<file path="src/rtl/f2h_uart_tx_ctrl_if.sv">
// Byte-stream and FPGA-to-HPS AXI3 signal bundle for the UART TX sequencer.
// The master modport is the sequencer; the slave modport is the byte producer plus AXI slave port.
interface f2h_uart_tx_ctrl_if;
  logic [7:0]  s_data;
  logic        s_valid;
  logic        s_ready;

  logic [7:0]  m_awid;
  logic [31:0] m_awaddr;
  logic [3:0]  m_awlen;
  logic [2:0]  m_awsize;
  logic [1:0]  m_awburst;
  logic [1:0]  m_awlock;
  logic [3:0]  m_awcache;
  logic [2:0]  m_awprot;
  logic [4:0]  m_awuser;
  logic        m_awvalid;
  logic        m_awready;

  logic [7:0]  m_wid;
  logic [31:0] m_wdata;
  logic [3:0]  m_wstrb;
  logic        m_wlast;
  logic        m_wvalid;
  logic        m_wready;

  logic [7:0]  m_bid;
  logic [1:0]  m_bresp;
  logic        m_bvalid;
  logic        m_bready;

  logic [7:0]  m_arid;
  logic [31:0] m_araddr;
  logic [3:0]  m_arlen;
  logic [2:0]  m_arsize;
  logic [1:0]  m_arburst;
  logic [1:0]  m_arlock;
  logic [3:0]  m_arcache;
  logic [2:0]  m_arprot;
  logic [4:0]  m_aruser;
  logic        m_arvalid;
  logic        m_arready;

  logic [7:0]  m_rid;
  logic [31:0] m_rdata;
  logic [1:0]  m_rresp;
  logic        m_rlast;
  logic        m_rvalid;
  logic        m_rready;

  modport master (
    input  s_data, s_valid,
    output s_ready,
    output m_awid, m_awaddr, m_awlen, m_awsize, m_awburst, m_awlock, m_awcache, m_awprot, m_awuser,
    output m_awvalid,
    input  m_awready,
    output m_wid, m_wdata, m_wstrb, m_wlast, m_wvalid,
    input  m_wready,
    input  m_bid, m_bresp, m_bvalid,
    output m_bready,
    output m_arid, m_araddr, m_arlen, m_arsize, m_arburst, m_arlock, m_arcache, m_arprot, m_aruser,
    output m_arvalid,
    input  m_arready,
    input  m_rid, m_rdata, m_rresp, m_rlast, m_rvalid,
    output m_rready
  );

  modport slave (
    output s_data, s_valid,
    input  s_ready,
    input  m_awid, m_awaddr, m_awlen, m_awsize, m_awburst, m_awlock, m_awcache, m_awprot, m_awuser,
    input  m_awvalid,
    output m_awready,
    input  m_wid, m_wdata, m_wstrb, m_wlast, m_wvalid,
    output m_wready,
    output m_bid, m_bresp, m_bvalid,
    input  m_bready,
    input  m_arid, m_araddr, m_arlen, m_arsize, m_arburst, m_arlock, m_arcache, m_arprot, m_aruser,
    input  m_arvalid,
    output m_arready,
    output m_rid, m_rdata, m_rresp, m_rlast, m_rvalid,
    input  m_rready
  );
endinterface

</file>
<file path="src/rtl/f2h_uart_tx_ctrl.sv">
// Drains a byte stream into HPS UART0 THR over the f2h AXI3 port, polling LSR.THRE for FIFO credit.
// Optional F2H_UART_TX_CRLF_EN: an accepted LF is sent as CR then LF.
module f2h_uart_tx_ctrl #(
  parameter logic [31:0] UART_BASE     = 32'hFFC0_2000,
  parameter logic [11:0] THR_OFS       = 12'h000,
  parameter logic [11:0] LSR_OFS       = 12'h014,
  parameter int unsigned TX_FIFO_DEPTH = 16,
  parameter int unsigned POLL_GAP      = 64,
  parameter logic [7:0]  AXI_ID        = 8'h00
) (
  input  logic                      clk_clk,
  input  logic                      reset,
  f2h_uart_tx_ctrl_if.master        bus,
  output logic                      busy,
  output logic                      err
);

  localparam logic [31:0] THR_ADDR    = UART_BASE + {20'h0, THR_OFS};
  localparam logic [31:0] LSR_ADDR    = UART_BASE + {20'h0, LSR_OFS};
  localparam int unsigned GAP_W       = (POLL_GAP > 1) ? $clog2(POLL_GAP) : 1;
  localparam logic [GAP_W-1:0] GAP_LAST = GAP_W'(POLL_GAP - 1);
  localparam logic [7:0]  CREDIT_INIT = 8'(TX_FIFO_DEPTH);
  localparam int unsigned LSR_THRE    = 5;

  typedef enum logic [2:0] {
    ST_IDLE, ST_RD_ADDR, ST_RD_DATA, ST_GAP, ST_WR, ST_WR_RESP
  } state_t;

  state_t           state;
  logic [7:0]       hold;
  logic             hold_full;
  logic             s_ready_q;
  logic [7:0]       credit;
  logic [GAP_W-1:0] gap_cnt;
  logic             arvalid_q, rready_q, awvalid_q, wvalid_q, bready_q;
`ifdef F2H_UART_TX_CRLF_EN
  logic             lf_pend;
`endif

  logic accept;
  assign accept = bus.s_valid & s_ready_q;

  // Fixed single-beat, 32-bit, byte-lane-0 transfer attributes
  assign bus.m_awid    = AXI_ID;
  assign bus.m_awaddr  = THR_ADDR;
  assign bus.m_awlen   = 4'h0;
  assign bus.m_awsize  = 3'b010;
  assign bus.m_awburst = 2'b01;
  assign bus.m_awlock  = 2'b00;
  assign bus.m_awcache = 4'h0;
  assign bus.m_awprot  = 3'h0;
  assign bus.m_awuser  = 5'h00;
  assign bus.m_wid     = AXI_ID;
  assign bus.m_wdata   = {24'h0, hold};
  assign bus.m_wstrb   = 4'b0001;
  assign bus.m_wlast   = 1'b1;
  assign bus.m_arid    = AXI_ID;
  assign bus.m_araddr  = LSR_ADDR;
  assign bus.m_arlen   = 4'h0;
  assign bus.m_arsize  = 3'b010;
  assign bus.m_arburst = 2'b01;
  assign bus.m_arlock  = 2'b00;
  assign bus.m_arcache = 4'h0;
  assign bus.m_arprot  = 3'h0;
  assign bus.m_aruser  = 5'h00;

  assign bus.s_ready   = s_ready_q;
  assign bus.m_arvalid = arvalid_q;
  assign bus.m_rready  = rready_q;
  assign bus.m_awvalid = awvalid_q;
  assign bus.m_wvalid  = wvalid_q;
  assign bus.m_bready  = bready_q;

  // Every non-idle state implies a held byte, so hold_full alone tracks busy
  assign busy = hold_full;

  logic unused_ok;
  assign unused_ok = ^{bus.m_bid, bus.m_rid, bus.m_rlast, bus.m_rdata[31:6], bus.m_rdata[4:0]};

  always_ff @(posedge clk_clk or posedge reset) begin
    if (reset) begin
      state     <= ST_IDLE;
      hold      <= 8'h00;
      hold_full <= 1'b0;
      s_ready_q <= 1'b0;
      credit    <= 8'h00;
      gap_cnt   <= '0;
      arvalid_q <= 1'b0;
      rready_q  <= 1'b0;
      awvalid_q <= 1'b0;
      wvalid_q  <= 1'b0;
      bready_q  <= 1'b0;
      err       <= 1'b0;
`ifdef F2H_UART_TX_CRLF_EN
      lf_pend   <= 1'b0;
`endif
    end else begin
      if (!hold_full && !s_ready_q) s_ready_q <= 1'b1;

      if (accept) begin
        hold_full <= 1'b1;
        s_ready_q <= 1'b0;
`ifdef F2H_UART_TX_CRLF_EN
        if (bus.s_data == 8'h0A) begin
          hold    <= 8'h0D;
          lf_pend <= 1'b1;
        end else begin
          hold    <= bus.s_data;
        end
`else
        hold <= bus.s_data;
`endif
      end

      case (state)
        ST_IDLE: begin
          if (hold_full) begin
            if (credit != 8'h00) begin
              state     <= ST_WR;
              awvalid_q <= 1'b1;
              wvalid_q  <= 1'b1;
            end else begin
              state     <= ST_RD_ADDR;
              arvalid_q <= 1'b1;
            end
          end
        end
        ST_RD_ADDR: begin
          if (bus.m_arready) begin
            arvalid_q <= 1'b0;
            rready_q  <= 1'b1;
            state     <= ST_RD_DATA;
          end
        end
        ST_RD_DATA: begin
          if (bus.m_rvalid) begin
            rready_q <= 1'b0;
            if (bus.m_rresp != 2'b00) err <= 1'b1;
            if (bus.m_rdata[LSR_THRE]) begin
              credit <= CREDIT_INIT;
              state  <= ST_IDLE;
            end else begin
              gap_cnt <= '0;
              state   <= ST_GAP;
            end
          end
        end
        ST_GAP: begin
          if (gap_cnt == GAP_LAST) begin
            arvalid_q <= 1'b1;
            state     <= ST_RD_ADDR;
          end else begin
            gap_cnt <= gap_cnt + GAP_W'(1);
          end
        end
        ST_WR: begin
          // AW and W complete independently; move on once both have handshaken
          if (bus.m_awready) awvalid_q <= 1'b0;
          if (bus.m_wready)  wvalid_q  <= 1'b0;
          if ((!awvalid_q || bus.m_awready) && (!wvalid_q || bus.m_wready)) begin
            bready_q <= 1'b1;
            state    <= ST_WR_RESP;
          end
        end
        ST_WR_RESP: begin
          if (bus.m_bvalid) begin
            bready_q <= 1'b0;
            if (bus.m_bresp != 2'b00) err <= 1'b1;
            credit <= credit - 8'd1;
            state  <= ST_IDLE;
`ifdef F2H_UART_TX_CRLF_EN
            if (lf_pend) begin
              lf_pend <= 1'b0;
              hold    <= 8'h0A;
            end else begin
              hold_full <= 1'b0;
              s_ready_q <= 1'b1;
            end
`else
            hold_full <= 1'b0;
            s_ready_q <= 1'b1;
`endif
          end
        end
        default: state <= ST_IDLE;
      endcase
    end
  end

endmodule

</file>
<file path="src/flat_wrapper.sv">
// flat-port wrapper written by rule: the top's interface ports become plain ports
module f2h_uart_tx_ctrl_flat 
#(
  parameter logic [31:0] UART_BASE     = 32'hFFC0_2000,
  parameter logic [11:0] THR_OFS       = 12'h000,
  parameter logic [11:0] LSR_OFS       = 12'h014,
  parameter int unsigned TX_FIFO_DEPTH = 16,
  parameter int unsigned POLL_GAP      = 64,
  parameter logic [7:0]  AXI_ID        = 8'h00
)
  (clk_clk, reset, busy, err, bus_s_data, bus_s_valid, bus_s_ready, bus_m_awid, bus_m_awaddr, bus_m_awlen, bus_m_awsize, bus_m_awburst, bus_m_awlock, bus_m_awcache, bus_m_awprot, bus_m_awuser, bus_m_awvalid, bus_m_awready, bus_m_wid, bus_m_wdata, bus_m_wstrb, bus_m_wlast, bus_m_wvalid, bus_m_wready, bus_m_bid, bus_m_bresp, bus_m_bvalid, bus_m_bready, bus_m_arid, bus_m_araddr, bus_m_arlen, bus_m_arsize, bus_m_arburst, bus_m_arlock, bus_m_arcache, bus_m_arprot, bus_m_aruser, bus_m_arvalid, bus_m_arready, bus_m_rid, bus_m_rdata, bus_m_rresp, bus_m_rlast, bus_m_rvalid, bus_m_rready);
  f2h_uart_tx_ctrl_if bus_i ();
  input  logic clk_clk;
  input  logic reset;
  output logic busy;
  output logic err;
  input wire logic [$bits(bus_i.s_data)-1:0] bus_s_data;
  input wire logic [$bits(bus_i.s_valid)-1:0] bus_s_valid;
  output wire logic [$bits(bus_i.s_ready)-1:0] bus_s_ready;
  output wire logic [$bits(bus_i.m_awid)-1:0] bus_m_awid;
  output wire logic [$bits(bus_i.m_awaddr)-1:0] bus_m_awaddr;
  output wire logic [$bits(bus_i.m_awlen)-1:0] bus_m_awlen;
  output wire logic [$bits(bus_i.m_awsize)-1:0] bus_m_awsize;
  output wire logic [$bits(bus_i.m_awburst)-1:0] bus_m_awburst;
  output wire logic [$bits(bus_i.m_awlock)-1:0] bus_m_awlock;
  output wire logic [$bits(bus_i.m_awcache)-1:0] bus_m_awcache;
  output wire logic [$bits(bus_i.m_awprot)-1:0] bus_m_awprot;
  output wire logic [$bits(bus_i.m_awuser)-1:0] bus_m_awuser;
  output wire logic [$bits(bus_i.m_awvalid)-1:0] bus_m_awvalid;
  input wire logic [$bits(bus_i.m_awready)-1:0] bus_m_awready;
  output wire logic [$bits(bus_i.m_wid)-1:0] bus_m_wid;
  output wire logic [$bits(bus_i.m_wdata)-1:0] bus_m_wdata;
  output wire logic [$bits(bus_i.m_wstrb)-1:0] bus_m_wstrb;
  output wire logic [$bits(bus_i.m_wlast)-1:0] bus_m_wlast;
  output wire logic [$bits(bus_i.m_wvalid)-1:0] bus_m_wvalid;
  input wire logic [$bits(bus_i.m_wready)-1:0] bus_m_wready;
  input wire logic [$bits(bus_i.m_bid)-1:0] bus_m_bid;
  input wire logic [$bits(bus_i.m_bresp)-1:0] bus_m_bresp;
  input wire logic [$bits(bus_i.m_bvalid)-1:0] bus_m_bvalid;
  output wire logic [$bits(bus_i.m_bready)-1:0] bus_m_bready;
  output wire logic [$bits(bus_i.m_arid)-1:0] bus_m_arid;
  output wire logic [$bits(bus_i.m_araddr)-1:0] bus_m_araddr;
  output wire logic [$bits(bus_i.m_arlen)-1:0] bus_m_arlen;
  output wire logic [$bits(bus_i.m_arsize)-1:0] bus_m_arsize;
  output wire logic [$bits(bus_i.m_arburst)-1:0] bus_m_arburst;
  output wire logic [$bits(bus_i.m_arlock)-1:0] bus_m_arlock;
  output wire logic [$bits(bus_i.m_arcache)-1:0] bus_m_arcache;
  output wire logic [$bits(bus_i.m_arprot)-1:0] bus_m_arprot;
  output wire logic [$bits(bus_i.m_aruser)-1:0] bus_m_aruser;
  output wire logic [$bits(bus_i.m_arvalid)-1:0] bus_m_arvalid;
  input wire logic [$bits(bus_i.m_arready)-1:0] bus_m_arready;
  input wire logic [$bits(bus_i.m_rid)-1:0] bus_m_rid;
  input wire logic [$bits(bus_i.m_rdata)-1:0] bus_m_rdata;
  input wire logic [$bits(bus_i.m_rresp)-1:0] bus_m_rresp;
  input wire logic [$bits(bus_i.m_rlast)-1:0] bus_m_rlast;
  input wire logic [$bits(bus_i.m_rvalid)-1:0] bus_m_rvalid;
  output wire logic [$bits(bus_i.m_rready)-1:0] bus_m_rready;
  assign bus_i.s_data = bus_s_data;
  assign bus_i.s_valid = bus_s_valid;
  assign bus_s_ready = bus_i.s_ready;
  assign bus_m_awid = bus_i.m_awid;
  assign bus_m_awaddr = bus_i.m_awaddr;
  assign bus_m_awlen = bus_i.m_awlen;
  assign bus_m_awsize = bus_i.m_awsize;
  assign bus_m_awburst = bus_i.m_awburst;
  assign bus_m_awlock = bus_i.m_awlock;
  assign bus_m_awcache = bus_i.m_awcache;
  assign bus_m_awprot = bus_i.m_awprot;
  assign bus_m_awuser = bus_i.m_awuser;
  assign bus_m_awvalid = bus_i.m_awvalid;
  assign bus_i.m_awready = bus_m_awready;
  assign bus_m_wid = bus_i.m_wid;
  assign bus_m_wdata = bus_i.m_wdata;
  assign bus_m_wstrb = bus_i.m_wstrb;
  assign bus_m_wlast = bus_i.m_wlast;
  assign bus_m_wvalid = bus_i.m_wvalid;
  assign bus_i.m_wready = bus_m_wready;
  assign bus_i.m_bid = bus_m_bid;
  assign bus_i.m_bresp = bus_m_bresp;
  assign bus_i.m_bvalid = bus_m_bvalid;
  assign bus_m_bready = bus_i.m_bready;
  assign bus_m_arid = bus_i.m_arid;
  assign bus_m_araddr = bus_i.m_araddr;
  assign bus_m_arlen = bus_i.m_arlen;
  assign bus_m_arsize = bus_i.m_arsize;
  assign bus_m_arburst = bus_i.m_arburst;
  assign bus_m_arlock = bus_i.m_arlock;
  assign bus_m_arcache = bus_i.m_arcache;
  assign bus_m_arprot = bus_i.m_arprot;
  assign bus_m_aruser = bus_i.m_aruser;
  assign bus_m_arvalid = bus_i.m_arvalid;
  assign bus_i.m_arready = bus_m_arready;
  assign bus_i.m_rid = bus_m_rid;
  assign bus_i.m_rdata = bus_m_rdata;
  assign bus_i.m_rresp = bus_m_rresp;
  assign bus_i.m_rlast = bus_m_rlast;
  assign bus_i.m_rvalid = bus_m_rvalid;
  assign bus_m_rready = bus_i.m_rready;
  f2h_uart_tx_ctrl #(.UART_BASE(UART_BASE), .THR_OFS(THR_OFS), .LSR_OFS(LSR_OFS), .TX_FIFO_DEPTH(TX_FIFO_DEPTH), .POLL_GAP(POLL_GAP), .AXI_ID(AXI_ID)) u_core (.clk_clk(clk_clk), .reset(reset), .bus(bus_i), .busy(busy), .err(err));
endmodule
</file>
<file path="config.mk">
export PLATFORM = asap7
export DESIGN_NAME = f2h_uart_tx_ctrl_flat
export DESIGN_NICKNAME = d
export VERILOG_FILES = /design/src/rtl/f2h_uart_tx_ctrl_if.sv /design/src/rtl/f2h_uart_tx_ctrl.sv /design/src/flat_wrapper.sv
export SDC_FILE = /design/constraint.sdc
export NUM_CORES = 1
export LEC_CHECK = 0
export BUFFER_PORTS_ARGS = -buffer_cell BUFx4_ASAP7_75t_R
export CAP_MARGIN = 5
export CORE_ASPECT_RATIO = 1.75
export CORE_MARGIN = 1.5
export CORE_UTILIZATION = 35
export CORNER = BC
export DETAILED_ROUTE_END_ITERATION = 10
export GPL_ROUTABILITY_DRIVEN = 0
export PLACE_DENSITY = 0.72
export SETUP_SLACK_MARGIN = 2.0
export SYNTH_ARGS = -nofsm -noshare
export SYNTH_HDL_FRONTEND = slang
export SYNTH_SLANG_ARGS = --single-unit
</file>
<file path="constraint.sdc">
# times in ps, capacitances in fF
create_clock -name clk_clk -period 238 [get_ports clk_clk]
set_input_delay 23.8 -clock clk_clk [delete_from_list [all_inputs] [get_ports clk_clk]]
set_output_delay 23.8 -clock clk_clk [all_outputs]
set_load 2 [all_outputs]
</file>
==> impl_metrics.toml, run 1 <==
[cts]
cts-root-buf = "BUFx4"
clock-sinks = 33
postCtsSetupBuffers = 0
cts_resized = 0
cts.reportedPaths.clkPinSlew_ps = 17
htreeDepth = 2
clock_latency_ps = 41
cts_buffers = 5
cts_tree = "done"
clockBufferDepth = 2

[placement]
placed_area_um2 = 41.4
portBuffers = 36
dpl.hpwl_um = 744

[route]
vias_per_cell = 4.79
first_pass_iters = 3
drc = 0
vias = 2584
antenna_left = 0
wl_per_cell_um = 1.63
drtIter0Drc = 70
routed_wirelength_um = 877

[cells_and_area]
final_cell_mix = "TIELOx1, TIEHIx1, BUFx4, DFFASRHQNx1, INVx1"
drive_gt1_share_pct = 20.3
n_antenna_cell = 0
design_area_um2 = 43.1
final_common_cell = "TIELOx1"
multi_input_area_um2 = 11.8
register_area_um2 = 12.5
fill_cells = 541
area_delta_synth_final_pct = 11.7
final_nets = 507

[logic_synthesis]
synth_xor_area_share_pct = 0
syn_inst = 359
synth_compound_area_share_pct = 18.9
synth_comb_area_leader = "buffers and inverters"
synthAdderAreaFrac_pct = 0
ys_warn_count = 1
ys_seq_area_share_pct = 32.4
syn-cell-area_um2 = 38.6
avgSynthCellArea_um2 = 0.107
synthDistinctLibCells = 25
ys_ff_latch = 33
synth_simple_gate_area_share_pct = 11.6

[global_route]
grt-ovfl-total = 0
grt_first_pass_wirelength_um = 1340
grt_max_degree = 34
grt_pass1_vias = 2545
track_usage_pct = 5.55

[critical_path]
critPathLaunchType = "flip-flop"
crit_required_ps = 266
criticalPathCategory = "reg2reg"
r2r_slack_ps = 28
cp.arrival_ps = 239
crit_fanout = 6
cp-end-kind = "flip-flop"

[timing]
fin_crit_ps = 210
maxSlewViolCount = 0
max_slew_margin_pct = 73.4
hold_ws_ps = 3.84
rsz0062_at_grt = "no"
min_period_over_period_pct = 88.4
setup_violations = 0
finalSetupTns_ps = 0
fmax_mhz = 4750
finClkSkew_ps = 2.27
tightestPinTransition_ps = 85.0
final_hold_viol_count = 0

[power_and_ir_drop]
total_power_mw = 1.27
pwr_density_cell_mw_per_mm2 = 29400
leakagePower_nw = 17.6
ir_drop_mv = 6.74

[floorplanning]
core_area_um2 = 106
dieHeight_um = 16.9
rows = 50
die-width_um = 10.9
dieArea_um2 = 185
start_util_pct = 36.2
io_pins = 248

[min_path]
hp-class = "in2reg"

[run]
maxCapViolations = 0

[run_status]
outcome = "completed"
per-stage QoR:
stage	utilization, %	setup slack (ps)	instances
after detailed placement	38.9	28.7	522
after global placement	38.9	30.5	522
after floorplan	-	42.0	553
after CTS	40.4	27.0	537
final	40.5	27.6	539
after global routing	40.5	21.0	539
timing repair:
| action | 4_1_cts | 5_1_grt |
|---|---|---|
| hold buffers | 7 | 2 |
| hold endpoints to repair | 7 | 2 |
| setup endpoints to repair | 0 | 0 |
cell usage after synthesis:
cell type	instances	share of area (%)
BUFx2	168	32
DFFASRHQNx1	33	32
INVx1	29	3.3
AO21x1	28	6.3
OA21x2	17	4.5
OAI21x1	11	3.3
OR3x1	11	2.5
AND3x1	9	2.0
AOI21x1	8	2.4
NAND2x1	8	1.8
AND2x2	6	1.4
OR4x1	6	1.6
AND4x1	4	1.1
NOR2x1	4	0.91
BUFx3	3	0.68
OA211x2	3	0.91
BUFx6f	2	0.76
INVx2	2	0.30
AO32x1	1	0.30
AOI22x1	1	0.38
NAND2x2	1	0.38
OA22x2	1	0.38
OAI22x1	1	0.38
TIEHIx1	1	0.11
TIELOx1	1	0.11
worst max-delay path: stages, from the launching register on:
cell	delay (ps)
DFFASRHQNx1	54
OR4x1	40
OR3x1	27
AO32x1	39
OA211x2	32
INVx2	5
state kept, by name, indices dropped and copies added, names as in the netlist:
register,flops
u_core.hold,8
u_core.gap_cnt,6
u_core.bus.m_bready,1
u_core.state,3
u_core.bus.m_awvalid,1
u_core.credit,8
u_core.busy,1
u_core.err,1
u_core.bus.m_wvalid,1
u_core.bus.s_ready,1
u_core.bus.m_rready,1
u_core.bus.m_arvalid,1
final cells by class:
type | count | share of cell area (%)
multi-input combinational | 120 | 27.4
clock inverter | 1 | 0.203
inverter | 31 | 3.21
tie | 196 | 19.9
sequential | 33 | 29.0
clock buffer | 7 | 2.27
tap | 100 | 6.77
timing repair buffer | 51 | 11.3
logic make-up (layout without fill, tap and decap cells):
group | count (synthesis) | after routing
compound gates | 71 | 71
buf+inv | 204 | 90
flops | 33 | 33
other cells | 2 | 196
simple gates | 49 | 49
where the power goes:
group          leakage, nW  switching, mW  total [mW]  internal, mW
logic                 12.8          0.351       0.667         0.316
registers             3.83         0.0774       0.415         0.337
clock network        0.902         0.0777       0.187         0.109
total                 17.6          0.506        1.27         0.762
routing by layer:
layer  part of all wire, %  GRT usage [%]  up-vias  wire length (um)
M7                       0              0        -                 0
M6                       0              0        0                 0
M5                     5.2           1.87        0                46
M4                      18           4.41       59               154
M3                      41           10.1      266               363
M2                      36           11.0     1308               313
M1                       -              -      951                 -
path summary, 6_finish.rpt:
check / startpoint / to / cells past startpoint
hold reg to reg: u_core.bus.s_ready$_DFF_PP0_ / u_core.bus.s_ready$_DFF_PP0_ / 1
setup / recovery: u_core.gap_cnt[1]$_DFFE_PP0P_ / u_core.gap_cnt[3]$_DFFE_PP0P_ / 5
min in group asynchronous: reset / u_core.hold[0]$_DFFE_PP0P_ / 3
setup reg to reg: u_core.gap_cnt[1]$_DFFE_PP0P_ / u_core.gap_cnt[3]$_DFFE_PP0P_ / 5
max in group asynchronous: reset / u_core.credit[3]$_DFFE_PP0P_ / 3
hold / removal: bus_m_wready / u_core.bus.m_wvalid$_DFFE_PP0P_ / 3
Power figures use the tool's default switching activity.
==> inputs of run 2 (changes only) <==
Settings changed: CORE_ASPECT_RATIO 1.75 to 0.8.
==> run 2 against run 1 <==
Against the previous run: clock skew up 0.46 ps; non-clock buffer count did not move; routed wire length is 3.6% lower; critical path depth unchanged; sequential share of layout area grew 0.80 points; worst hold slack hardly changed; cell area decreased by 2.7%; critical path type unchanged; core utilization decreased by 1.5 points.
==> impl_metrics.toml, run 2 (synthesis gave the netlist of run 1 again) <==
[run_status]
outcome = "completed"

[timing]
final_hold_viol_count = 0
max_slew_margin_pct = 66.5
rsz0062_at_grt = "no"
fin_crit_ps = 213
finalSetupTns_ps = 0
setup_violations = 0
finClkSkew_ps = 2.73
min_period_over_period_pct = 89.4
fmax_mhz = 4700
hold_ws_ps = 3.89
maxSlewViolCount = 0
tightestPinTransition_ps = 107

[cells_and_area]
final_nets = 507
final_common_cell = "TIELOx1"
design_area_um2 = 41.9
multi_input_area_um2 = 11.8
fin_cells = 507
area_delta_synth_final_pct = 8.73
drive_gt1_share_pct = 20.3
fill_cells = 552
final_cell_mix = "TIELOx1, TIEHIx1, BUFx4, DFFASRHQNx1, INVx1"
n_antenna_cell = 0
reg_top3 = "u_core.credit: 8 flops, u_core.hold: 8 flops, u_core.gap_cnt: 6 flops"
register_area_um2 = 12.5

[route]
wl_per_cell_um = 1.67
first_pass_iters = 2
routed_wirelength_um = 845
antenna_left = 0
vias = 2646
drc = 0
vias_per_cell = 5.22
drtIter0Drc = 33

[floorplanning]
core_area_um2 = 108
die-width_um = 14.7
io_pins = 248
rows = 34
dieArea_um2 = 183
start_util_pct = 35.9
dieHeight_um = 12.4

[run]
maxCapViolations = 0

[global_route]
grt_max_degree = 18
track_usage_pct = 5.23
grt_pass1_vias = 2539
grt_first_pass_wirelength_um = 1220
grt-ovfl-total = 0

[critical_path]
max_stage_delay_ps = 54
rr_endpoint = "u_core.gap_cnt[3]$_DFFE_PP0P_"
worstRegToRegCells = 5
criticalPathCategory = "reg2reg"
path_buf_inv = 1
crit_required_ps = 266
cp-end-kind = "flip-flop"
cp.arrival_ps = 240
cp_cell_sequence = "OR4x1 -> OR3x1 -> AO32x1 -> OA211x2 -> INVx2"
critPathLaunchType = "flip-flop"
slowest_stage = "DFFASRHQNx1"
reg2reg_from = "u_core.gap_cnt[1]$_DFFE_PP0P_"
r2r_slack_ps = 25
crit_fanout = 6
critPathTopFamily = "compound AO/OA/AOI/OAI gates"

[power_and_ir_drop]
leakagePower_nw = 17.3
ir_drop_mv = 5.35
pwr_density_cell_mw_per_mm2 = 29400
total_power_mw = 1.23

[min_path]
hold_depth = 3
hold_start = "bus_m_wready"
holdPathEnd = "u_core.bus.m_wvalid$_DFFE_PP0P_"
hp-class = "in2reg"

[cts]
clock-sinks = 33
cts_tree = "done"
cts.reportedPaths.clkPinSlew_ps = 17
htreeDepth = 2
clockBufferDepth = 2
cts_buffers = 5
clock_latency_ps = 41
cts-root-buf = "BUFx4"

[placement]
portBuffers = 36
dpl.hpwl_um = 724
placed_area_um2 = 40.4
placedCellCount = 490
## run 2: cell count changes in the layout (fill, tap and decap cells not counted), sizes merged
cell / delta
BUF: -1
INV: +1
## run 2: routing by layer
layer	vias to the layer above	share of wire (%)	track usage (%)	routed length (um)
M4	115	16	4.25	132
M3	265	39	8.46	326
M7	-	0	0	0
M1	951	-	-	-
M2	1313	35	11.3	295
M5	2	11	2.15	90
M6	0	0	0	0
## run 2: what timing repair did
action,CTS,global route
resized for setup,0,0
setup buffers,0,0
endpoints found under the hold margin,1,8
hold buffers,1,8
## run 2: how the worst max path moves through the flow
stage | startpoint | cells past startpoint | to | slack, ps
4_1_cts | u_core.gap_cnt[1]$_DFFE_PP0P_ | 5 | u_core.gap_cnt[3]$_DFFE_PP0P_ | 26
3_5_place_dp | u_core.gap_cnt[1]$_DFFE_PP0P_ | 5 | u_core.gap_cnt[3]$_DFFE_PP0P_ | 30
3_3_place_gp | u_core.gap_cnt[2]$_DFFE_PP0P_ | 5 | u_core.gap_cnt[3]$_DFFE_PP0P_ | 32
5_1_grt | u_core.gap_cnt[1]$_DFFE_PP0P_ | 5 | u_core.gap_cnt[3]$_DFFE_PP0P_ | 21
2_1_floorplan | u_core.gap_cnt[0]$_DFFE_PP0P_ | 7 | u_core.gap_cnt[3]$_DFFE_PP0P_ | 42
6_report | u_core.gap_cnt[1]$_DFFE_PP0P_ | 5 | u_core.gap_cnt[3]$_DFFE_PP0P_ | 25
## run 2: power by group
group	internal [mW]	switching [mW]	leakage, nW	total [mW]
Combinational	0.316	0.349	12.8	0.665
Clock	0.0739	0.0781	0.647	0.152
Sequential	0.337	0.0775	3.83	0.415
Total	0.727	0.505	17.3	1.23
## run 2: cell type report
cell class              count  area share [%]
inverters                  31            3.30
repair buffers             51            11.6
well taps                  68            4.73
clock inverters             2           0.382
flip-flops and latches     33            29.8
clock buffers               6            1.63
multi-input cells         120            28.1
tie cells                 196            20.4
## run 2: worst reg2reg max path, stage by stage, from the launching register on
cell         delay [ps]
DFFASRHQNx1          54
OR4x1                41
OR3x1                28
AO32x1               39
OA211x2              33
INVx2                 5
## run 2: metrics by stage
| step | worst slack, ps | utilization, % |
|---|---|---|
| 6_report | 25.3 | 39.0 |
| 5_1_grt | 20.6 | 39.0 |
| 4_1_cts | 25.8 | 38.5 |
| 3_5_place_dp | 29.8 | 37.6 |
| 3_3_place_gp | 32.2 | 37.6 |
| 2_1_floorplan | 42.0 | - |
==> inputs of run 3 (changes only) <==
Clock period 238 ps to 215 ps, I/O delays scaled along.
==> run 3 against run 2 <==
Against the previous run: routed wire length grew 2.0%; critical endpoint is now u_core.credit[4]$_DFFE_PP0P_; flip-flop and latch count is the same; sequential share of layout area shrank 0.48 points; worst hold slack lost 1.3 ps; clock skew shrank 0.68 ps; count of clock-buffer cells in the layout grew 2; combinational power grew 15%; worst setup slack lost 9.4 ps; largest cell class unchanged; register-to-register slack lost 9 ps; core utilization grew 0.64 points; non-clock buffer count grew 5; die area is the same.
==> impl_metrics.toml, run 3 (synthesis gave the netlist of run 1 again) <==
[critical_path]
crit_fanout = 10
crit_required_ps = 251
reg2reg_from = "u_core.state[2]$_DFFE_PP0P_"
criticalPathCategory = "reg2reg"
critPathTopFamily = "simple AND/OR/NAND/NOR gates"
slowest_stage = "DFFASRHQNx1"
max_stage_delay_ps = 52
cp-end-kind = "flip-flop"
cp_cell_sequence = "INVx1 -> AND4x1 -> AO21x1 -> AND3x1 -> AOI21x1"
path_buf_inv = 1
critPathLaunchType = "flip-flop"
cp.arrival_ps = 235
cp-startpoint = "u_core.state[2]$_DFFE_PP0P_"

[cts]
cts-root-buf = "BUFx4"
postCtsSetupBuffers = 0
cts_buffers = 5
clockBufferDepth = 2
clock-sinks = 33
ctsHoldBuffers = 9
htreeDepth = 2
cts.reportedPaths.clkPinSlew_ps = 15
cts_resized = 0
cts_tree = "done"
clock_latency_ps = 41

[floorplanning]
io_pins = 248
dieHeight_um = 12.4
dieArea_um2 = 183
die-width_um = 14.7
rows = 34
core_area_um2 = 108
start_util_pct = 35.9

[cells_and_area]
n_antenna_cell = 0
reg_top3 = "u_core.credit: 8 flops, u_core.hold: 8 flops, u_core.gap_cnt: 6 flops"
final_nets = 512
drive_gt1_share_pct = 21.2
final_cell_mix = "TIELOx1, TIEHIx1, BUFx4, DFFASRHQNx1, INVx1"
area_delta_synth_final_pct = 10.5
final_util_pct = 39.6
design_area_um2 = 42.6
final_common_cell = "TIELOx1"

[global_route]
grt_first_pass_wirelength_um = 1250
track_usage_pct = 5.37
grt_pass1_vias = 2592
grt_max_degree = 34
grt-ovfl-total = 0

[timing]
finalSetupTns_ps = 0
max_slew_margin_pct = 76.3
rsz0062_at_grt = "no"
setup_violations = 0
fmax_mhz = 5020
tightestPinTransition_ps = 75.8
maxSlewViolCount = 0
final_hold_viol_count = 0
finClkSkew_ps = 2.05
min_period_over_period_pct = 92.6
fin_crit_ps = 199

[power_and_ir_drop]
pwr_density_cell_mw_per_mm2 = 33300
leakagePower_nw = 18.2
p_sw_mw = 0.556
power.internal_mw = 0.865
clock_power_share_pct = 14.6
sw_frac_of_total_pct = 39.1
pwr-share-seq_pct = 31.7
ir_drop_mv = 6.37
p_comb_share_pct = 53.7

[route]
vias = 2654
drc = 0
routed_wirelength_um = 862
drtIter0Drc = 20
antenna_left = 0
m2_length_um = 287
wl_m4_um = 143
first_pass_iters = 2
vias_per_cell = 5.18
wl_m3_um = 345
wl_per_cell_um = 1.68

[placement]
placed_area_um2 = 40.9
portBuffers = 36
dpl.hpwl_um = 734

[min_path]
hold_start = "bus_m_wready"
hp-class = "in2reg"

[run]
maxCapViolations = 0

[run_status]
outcome = "completed"
==> run 3: cell count changes in the layout (fill, tap and decap cells not counted) <==
cell and change:
BUFx3 +5, BUFx8 +1, INVx4 -1, BUFx12 +1
INVx3 -1
==> run 3: final cells by class <==
type	count	area (um2)
clock buffer	8	1.09
inverter	31	1.39
fill	584	64.9
tie	196	8.57
tap	68	1.98
multi-input combinational	120	11.8
timing repair buffer	56	5.29
sequential	33	12.5
==> run 3: tightest hold or removal path: stages <==
cell and delay [ps]:
BUFx4 15, OA21x2 15, AOI21x1 5
==> run 3: path summary, 6_finish.rpt <==
check                           slack, ps  depth (start not counted)                         endpoint
worst max-delay path                   16                          5     u_core.credit[4]$_DFFE_PP0P_
worst min-delay path                    3                          3  u_core.bus.m_wvalid$_DFFE_PP0P_
worst max register to register         16                          5     u_core.credit[4]$_DFFE_PP0P_
worst min register to register         39                          1     u_core.bus.s_ready$_DFF_PP0_
max in group asynchronous             186                          3           u_core.err$_DFFE_PP0P_
min in group asynchronous              11                          3    u_core.gap_cnt[0]$_DFFE_PP0P_
==> run 3: routing by layer <==
layer / GRT usage (%) / share of wire [%] / vias up
M7: 0 / 0 / -
M6: 0 / 0 / 0
M5: 2.25 / 10 / 0
M4: 4.20 / 17 / 117
M3: 9.36 / 40 / 283
M2: 10.9 / 33 / 1293
M1: - / - / 961
==> run 3: metrics by stage <==
step	std cells	worst slack (ps)	hold WS (ps)	power, mW
floorplan	553	19.0	26.4	1.11
global placement	495	20.9	38.1	1.20
detailed placement	495	18.0	38.8	1.21
CTS	512	15.6	2.09	1.42
global route	512	7.46	2.23	1.48
finish	512	16.0	2.64	1.42
==> run 3: power groups by stage <==
stage,Combinational [mW],Clock (mW),Sequential (mW)
after floorplan,0.653,0,0.454
after global placement,0.748,0,0.455
after detailed placement,0.757,0,0.457
after CTS,0.763,0.210,0.451
after global routing,0.803,0.216,0.458
final,0.763,0.208,0.451
